==> config.mk <==
export PLATFORM = asap7
export DESIGN_NAME = ycbcr444_to_422
export DESIGN_NICKNAME = d
export VERILOG_FILES = /design/src/rtl/ycbcr444_to_422.sv
export SDC_FILE = /design/constraint.sdc
export NUM_CORES = 1
export LEC_CHECK = 0
export BUFFER_PORTS_ARGS = -buffer_cell BUFx2_ASAP7_75t_R
export CAP_MARGIN = 20
export CORE_MARGIN = 0.5
export CORE_UTILIZATION = 51
export CORNER = BC
export CTS_BUF_LIST = BUFx4_ASAP7_75t_R BUFx8_ASAP7_75t_R
export DETAILED_ROUTE_END_ITERATION = 12
export PLACE_DENSITY = 0.74
export SLEW_MARGIN = 20
export SYNTH_ARGS = -nofsm -noshare
export SYNTH_HDL_FRONTEND = slang
export SYNTH_SLANG_ARGS = --single-unit
==> constraint.sdc <==
# times in ps, capacitances in fF
create_clock -name clk -period 256 [get_ports clk]
set_clock_uncertainty 10 [all_clocks]
set_input_delay 25.6 -clock clk [delete_from_list [all_inputs] [get_ports clk]]
set_output_delay 25.6 -clock clk [all_outputs]
set_load 0.5 [all_outputs]
==> src/rtl/ycbcr444_to_422.sv <==
// ycbcr444_to_422: packs pairs of 4:4:4 pixels into two 4:2:2 beats (Y0/Cb, then Y1/Cr).
// Define CHROMA_AVG_EN to average the pair's chroma instead of keeping P0's co-sited chroma.
module ycbcr444_to_422 #(
   parameter int WIDTH = 10
) (
   input  logic             clk,
   input  logic             rst,
   input  logic [WIDTH-1:0] in_y,
   input  logic [WIDTH-1:0] in_cb,
   input  logic [WIDTH-1:0] in_cr,
   input  logic             in_eol,
   input  logic             in_valid,
   output logic             in_ready,
   output logic [WIDTH-1:0] out_y,
   output logic [WIDTH-1:0] out_c,
   output logic             out_cflag,
   output logic             out_eol,
   output logic             out_valid,
   input  logic             out_ready
);

   typedef enum logic [1:0] {S_EVEN, S_ODD, S_OUT0, S_OUT1} state_t;

   state_t           r_state;
   state_t           w_state_nxt;

   logic             w_in_xfer;
   logic             w_out_xfer;
   logic             w_pair_load;
   logic             w_hold_p0;
   logic [WIDTH-1:0] w_y0;
   logic [WIDTH-1:0] w_cb0;
   logic [WIDTH-1:0] w_cr0;
   logic [WIDTH-1:0] w_cb_pair;
   logic [WIDTH-1:0] w_cr_pair;

   logic [WIDTH-1:0] r_y0;
   logic [WIDTH-1:0] r_cb0;
   logic [WIDTH-1:0] r_cr0;
   logic [WIDTH-1:0] r_y1;
   logic [WIDTH-1:0] r_cr_pair;
   logic             r_pair_eol;
   logic [WIDTH-1:0] r_out_y;
   logic [WIDTH-1:0] r_out_c;
   logic             r_out_cflag;
   logic             r_out_eol;

`ifdef CHROMA_AVG_EN
   // Rounded mean at WIDTH+1 bits; the carry is kept so full-scale inputs cannot wrap.
   function automatic logic [WIDTH-1:0] f_avg(input logic [WIDTH-1:0] a,
                                              input logic [WIDTH-1:0] b);
      logic [WIDTH:0] s;
      s = {1'b0, a} + {1'b0, b} + {{WIDTH{1'b0}}, 1'b1};
      return s[WIDTH:1];
   endfunction
`endif

   assign out_valid  = (r_state == S_OUT0) || (r_state == S_OUT1);
   assign w_in_xfer  = in_valid & in_ready;
   assign w_out_xfer = out_valid & out_ready;

   // A pair closes on P1 in S_ODD, or on an end-of-line P0 which then doubles as its own P1.
   assign w_pair_load = w_in_xfer & ((r_state == S_ODD) | in_eol);
   assign w_hold_p0   = w_in_xfer & (r_state != S_ODD) & ~in_eol;

   assign w_y0  = (r_state == S_ODD) ? r_y0  : in_y;
   assign w_cb0 = (r_state == S_ODD) ? r_cb0 : in_cb;
   assign w_cr0 = (r_state == S_ODD) ? r_cr0 : in_cr;

`ifdef CHROMA_AVG_EN
   assign w_cb_pair = f_avg(w_cb0, in_cb);
   assign w_cr_pair = f_avg(w_cr0, in_cr);
`else
   assign w_cb_pair = w_cb0;
   assign w_cr_pair = w_cr0;
`endif

   always_ff @(posedge clk) begin
      if (!rst) r_state <= S_EVEN;
      else      r_state <= w_state_nxt;
   end

   always_comb begin
      w_state_nxt = r_state;
      in_ready    = 1'b0;
      case (r_state)
         S_EVEN: begin
            in_ready = 1'b1;
            if (in_valid) w_state_nxt = in_eol ? S_OUT0 : S_ODD;
         end
         S_ODD: begin
            in_ready = 1'b1;
            if (in_valid) w_state_nxt = S_OUT0;
         end
         S_OUT0: begin
            if (out_ready) w_state_nxt = S_OUT1;
         end
         S_OUT1: begin
            in_ready = out_ready;
            if (out_ready) begin
               if (in_valid) w_state_nxt = in_eol ? S_OUT0 : S_ODD;
               else          w_state_nxt = S_EVEN;
            end
         end
         default: w_state_nxt = S_EVEN;
      endcase
   end

   always_ff @(posedge clk) begin
      if (!rst) begin
         r_y0        <= '0;
         r_cb0       <= '0;
         r_cr0       <= '0;
         r_y1        <= '0;
         r_cr_pair   <= '0;
         r_pair_eol  <= 1'b0;
         r_out_y     <= '0;
         r_out_c     <= '0;
         r_out_cflag <= 1'b0;
         r_out_eol   <= 1'b0;
      end else begin
         if (w_hold_p0) begin
            r_y0  <= in_y;
            r_cb0 <= in_cb;
            r_cr0 <= in_cr;
         end
         // Loading a new pair wins over advancing to beat 1 (S_OUT1 back-to-back case).
         if (w_pair_load) begin
            r_y1        <= in_y;
            r_cr_pair   <= w_cr_pair;
            r_pair_eol  <= in_eol;
            r_out_y     <= w_y0;
            r_out_c     <= w_cb_pair;
            r_out_cflag <= 1'b0;
            r_out_eol   <= 1'b0;
         end else if (w_out_xfer && (r_state == S_OUT0)) begin
            r_out_y     <= r_y1;
            r_out_c     <= r_cr_pair;
            r_out_cflag <= 1'b1;
            r_out_eol   <= r_pair_eol;
         end
      end
   end

   assign out_y     = r_out_y;
   assign out_c     = r_out_c;
   assign out_cflag = r_out_cflag;
   assign out_eol   = r_out_eol;

endmodule

# --- After elaboration in Yosys (flattened, before gate mapping) ---
# Index checks and enable logic that the tools add are counted.
word_totals:
  reg_bits: 75
  latch_bits: 0
  mem_bits_rw: 0
  rom_bits: 0
  out_inout_bits: 24
  mem_count: 0
op_classes:
  addsub: 0
  n_mul: 0
  n_div: 0
  magnitude_cmp: 0
  n_eq_ne: 8
  shifts: 0
  muxes: 15
  bitwise: 8
  reduce_logical: 7
ops:
  columns: ["cell", "n"]
  rows:
  - ["2-to-1 mux 10 bit", 7]
  - ["2-to-1 mux 2 bit", 6]
  - ["!= test 2 bit, second input constant", 4]
  - ["case mux 2 bit (4 select lines)", 1]
  - ["AND 1 bit", 5]
  - ["== test 2 bit, second input constant", 2]
  - ["AND reduction 4 bit", 1]
  - ["OR reduction 2 bit", 2]
  - ["== test 2 x 1 -> 1 bit, second input constant", 1]
  - ["logical NOT 2 bit", 1]
  - ["!= test 2 x 1 -> 1 bit, second input constant", 1]
  - ["NOT 1 bit", 2]
  - ["case mux 1 bit (2 select lines)", 1]
  - ["nonzero test 2 bit", 1]
  - ["logical AND 1 bit", 1]
  - ["logical OR 1 bit", 1]
  - ["OR 1 bit", 1]

# --- Logic depth before layout (Yosys ltp) ---
logic_depth:
  ltp_word: 6
  mapped_depth: 8
  depth_no_buf: 5

# --- Worst setup path before layout ---
# Ideal clock, no wire load.
synth_timing:
  kind: "flip-flop to flip-flop"
  startpoint: "reg r_state[0]"
  endpoint: "reg r_out_y[4] (netlist: out_y[4])"
  setup_time_ps: 15.0
  arrival_time_ps: 178.5
  required_ps: 231.0
  path_slack_ps: 52.4
  stages_incl_launch_ff: 9
  n_path_buf: 3
  synth_period_minus_slack_ps: 203.6
  cell_sequence: "DFFHQNx1 > INVx2 > AO21x1 > BUFx6f > AO21x1 > BUFx6f > BUFx2 > OAI21x1 > OA21x2"
synth_via:
  elab_chain_len: 6
synth_rtl:
  columns: ["item", "line_no", "source"]
  rows:
  - ["start, declared", "24", "state_t r_state;"]
  - ["start signal, assigned", "80", "else r_state <= w_state_nxt;"]
  - ["== test 2 x 1 -> 1 bit / logical NOT 2 bit (equally long branches)", "86", "case (r_state)"]
  - ["OR reduction 2 bit (no source line)", null, null]
  - ["case mux 1 bit (2 select lines) (*)", "86", null]
  - ["named net in_ready", "13", "output logic in_ready,"]
  - ["AND 1 bit (*)", "59", "assign w_in_xfer = in_valid & in_ready;"]
  - ["AND 1 bit (*)", "63", "assign w_pair_load = w_in_xfer & ((r_state == S_ODD) | in_eol);"]
  - ["2-to-1 mux 10 bit / nonzero test 2 bit (equally long branches)", null, null]
  - ["end signal, assigned", "132", "r_out_y <= w_y0;"]
  - ["end signal, assigned", "137", "r_out_y <= r_y1;"]
  - ["end, declared", "43", "logic [WIDTH-1:0] r_out_y;"]
# Mark *: on every way through the listed nets, which the timed path passes. The rest lies on a longest branch.
# A chain may end at the register's enable or synchronous reset.

# --- Worst setup path after layout ---
layout_timing:
  startpoint: "reg r_state[1]"
  endpoint: "reg r_cr_pair[3]"
layout_via:
  elab_chain_len: 5
layout_rtl:
  columns: ["item", "line_no", "source"]
  rows:
  - ["== test 2 x 1 -> 1 bit / logical NOT 2 bit (equally long branches)", "63, 68, 86", null]
  - ["OR reduction 2 bit (no source line)", null, null]
  - ["case mux 1 bit (2 select lines)", "86", null]
  - ["AND 1 bit", "59", null]
  - ["AND 1 bit", "63", null]
  - ["end signal, assigned", "130", "r_cr_pair <= w_cr_pair;"]
  - ["end, declared", "41", "logic [WIDTH-1:0] r_cr_pair;"]
# Several ways; a longest one is shown, not always the timed one.

==> impl_metrics.yaml <==
status:
  outcome: "complete, no violations"
routing:
  via_per_inst: 6.67
  routedWlPerCell_microns: 1.60
  wl_microns: 891
  via_count: 3710
  drc: 0
  dr.first_iter.drc_count: 113
  drt_pass1_iterations: 3
  postRouteAntennaNets: 0
global_route:
  grt_max_degree: 62
  grt_pass1_vias: 3421
  gr-usage-all-layers_pct: 9.27
  grt_overflow_total: 0
  grt_pass1_wl_mm: 1.48
critical_path:
  crit_path_max_fanout: 41
  crit_path_max_incr_delay_ps: 61
  required_ps: 291
  timing_worst_setup_path_type: "flip-flop to flip-flop"
  worst_setup_path_start_kind: "flip-flop"
  crit_family: "compound AO/OA/AOI/OAI gates"
  path_buf_inv: 1
  crit_arrival_ps: 261
  slowest_stage: "DFFHQNx1"
  endpoint_kind: "flip-flop"
  cp_cell_sequence: "AO21x1 -> AO21x2 -> BUFx6f -> OA211x2 -> OA21x2"
sta:
  setup_violations: 0
  hold_viol_final: 0
  slew_viol_final: 0
  slew_headroom_pct: 70.0
  rsz0062_at_grt: "false"
  finalCriticalPeriod_ps: 226
  worstMarginPinSlew_ps: 96.1
  fmax_mhz: 4420
  finalCritPeriodShare_pct: 88.4
  timing.setup.tns_ps: 0
pwr:
  p_leak_nw: 38.7
  p_per_area_nw_per_um2: 17600
  max-vdd-ir-drop_uv: 5120
synthesis:
  yosysSeqAreaShare_pct: 42.5
  ys_warn_count: 1
  synth_comb_area_leader: "compound AO/OA/AOI/OAI gates"
  synth.avg_cell_area_sq_um: 0.133
  yosys.area_share.simple_pct: 16.5
  synth-compound-area-share_pct: 32.7
  synthesis.area_sq_um: 51.4
  postSynthCellCount: 386
  ys_ff_latch: 75
  synth_nets: 421
  synth_cell_types: 22
  synth_xor_area_share_pct: 0.312
  synth_adder_area_share_pct: 0
final_layout:
  diodes: 0
  utilization_pct: 61.3
  drive_above_1_share_pct: 55.4
  layout_commonest_cell: "BUFx2"
  nNetsFinal: 512
  area_growth_pct: 19.0
  mostFrequentLayoutCells: "BUFx2, DFFHQNx1, NAND2x1"
cts:
  cts_setup_buffers: 0
  numCtsBuffers: 9
  clockRootBuffer: "BUFx4"
  clk_latency_ps: 46
  cts_tree: "done"
  cts.path.max_buffers: 2
  ctsHtreeMaxLevel: 3
  clock-sinks: 75
  clk_pin_slew_ps: 18
floorplanning:
  core-area_sq_um: 99.8
  design.die.area_sq_um: 122
  dieWidth_microns: 11.0
  ios: 59
  fp-row-count: 37
  start_util_pct: 51.5
  fp.dieH_microns: 11.0
placed_design:
  gp_congestion: 0.509
  dp_hpwl_microns: 530
  io_buffers: 58
run:
  cap_violations: 0
hold_path:
  hp-class: "primary input to flip-flop"
-- tightest hold or removal path, stage by stage --
cell     delay [ps]
BUFx2            11
BUFx2            13
OA211x2          21
-- cells in the mapped netlist --
master | instances | share of area (%)
INVx2 | 1 | 0.11
XOR2x2 | 1 | 0.31
INVx4 | 1 | 0.17
BUFx4f | 1 | 0.23
AOI21x1 | 2 | 0.45
DFFHQNx1 | 75 | 43
OR3x1 | 1 | 0.17
AND3x1 | 4 | 0.68
BUFx3 | 2 | 0.34
AND2x2 | 6 | 1.0
BUFx6f | 3 | 0.85
OA211x2 | 70 | 16
NOR2x1 | 12 | 2.0
AO21x1 | 2 | 0.34
OA21x2 | 54 | 11
OAI21x1 | 22 | 5.0
BUFx2 | 30 | 4.3
AND4x1 | 1 | 0.20
NAND2x1 | 72 | 12
OAI22x1 | 1 | 0.28
OR2x2 | 1 | 0.17
INVx1 | 24 | 2.0
-- through the flow --
| stage | setup slack (ps) | hold WS [ps] | total power, mW | instance area, sq um | instances |
|---|---|---|---|---|---|
| 6_report | 29.7 | 1.04 | 1.08 | 61.2 | 556 |
| 2_1_floorplan | 52.4 | 15.9 | 0.751 | 51.4 | 386 |
| 3_3_place_gp | 42.1 | 36.0 | 0.789 | 55.8 | 489 |
| 3_5_place_dp | 37.6 | 36.3 | 0.793 | 56.0 | 490 |
| 5_1_grt | 30.7 | 0.0430 | 1.11 | 61.2 | 556 |
| 4_1_cts | 39.1 | 0.0660 | 1.08 | 60.6 | 547 |
-- layer usage --
layer	wire length (microns)	track usage (%)	vias to the layer above
M7	0	0	-
M6	0	0	0
M1	-	-	1510
M3	426	17.3	169
M4	54	2.14	45
M2	379	22.8	1986
M5	30	3.54	0
-- layout make-up --
type / count / area (sq um)
Fill cell: 566 / 38.6
Clock buffer: 11 / 1.27
Inverter: 26 / 1.20
Timing Repair Buffer: 116 / 8.92
Clock inverter: 5 / 0.321
Sequential cell: 75 / 21.9
Tap cell: 74 / 2.16
Multi-Input combinational cell: 249 / 25.5
-- worst paths after layout --
check	startpoint	end	slack (ps)	cells past startpoint
hold / removal	in_cb[7]	r_cb0[7]	1	3
setup reg to reg	r_state[1]	r_cr_pair[3]	30	5
setup / recovery	r_state[1]	r_cr_pair[3]	30	5
hold reg to reg	r_pair_eol	out_eol	38	2
-- logic make-up after synthesis --
group                     Yosys count
buffers and inverters              62
xor gates and xnor gates            1
AOI/OAI and AO/OA                 151
and+or+nand+nor                    97
DFF                                75
-- power by group --
part / internal (mW) / switching (mW)
Combinational: 0.144 / 0.122
Sequential: 0.501 / 0.0286
Clock: 0.127 / 0.156
-- state kept, by name (all words and copies together) (netlist names) --
signal      count
r_y1           10
r_y0           10
r_cb0          10
r_pair_eol      1
out_y          10
r_cr_pair      10
r_cr0          10
r_state         2
out_eol         1
out_cflag       1
out_c          10
-- timing repair --
item | in CTS | in global routing
endpoints found under the hold margin | 42 | 9
hold buffers | 41 | 9
gates resized for setup | 0 | 0
Power figures use the tool's default switching activity.
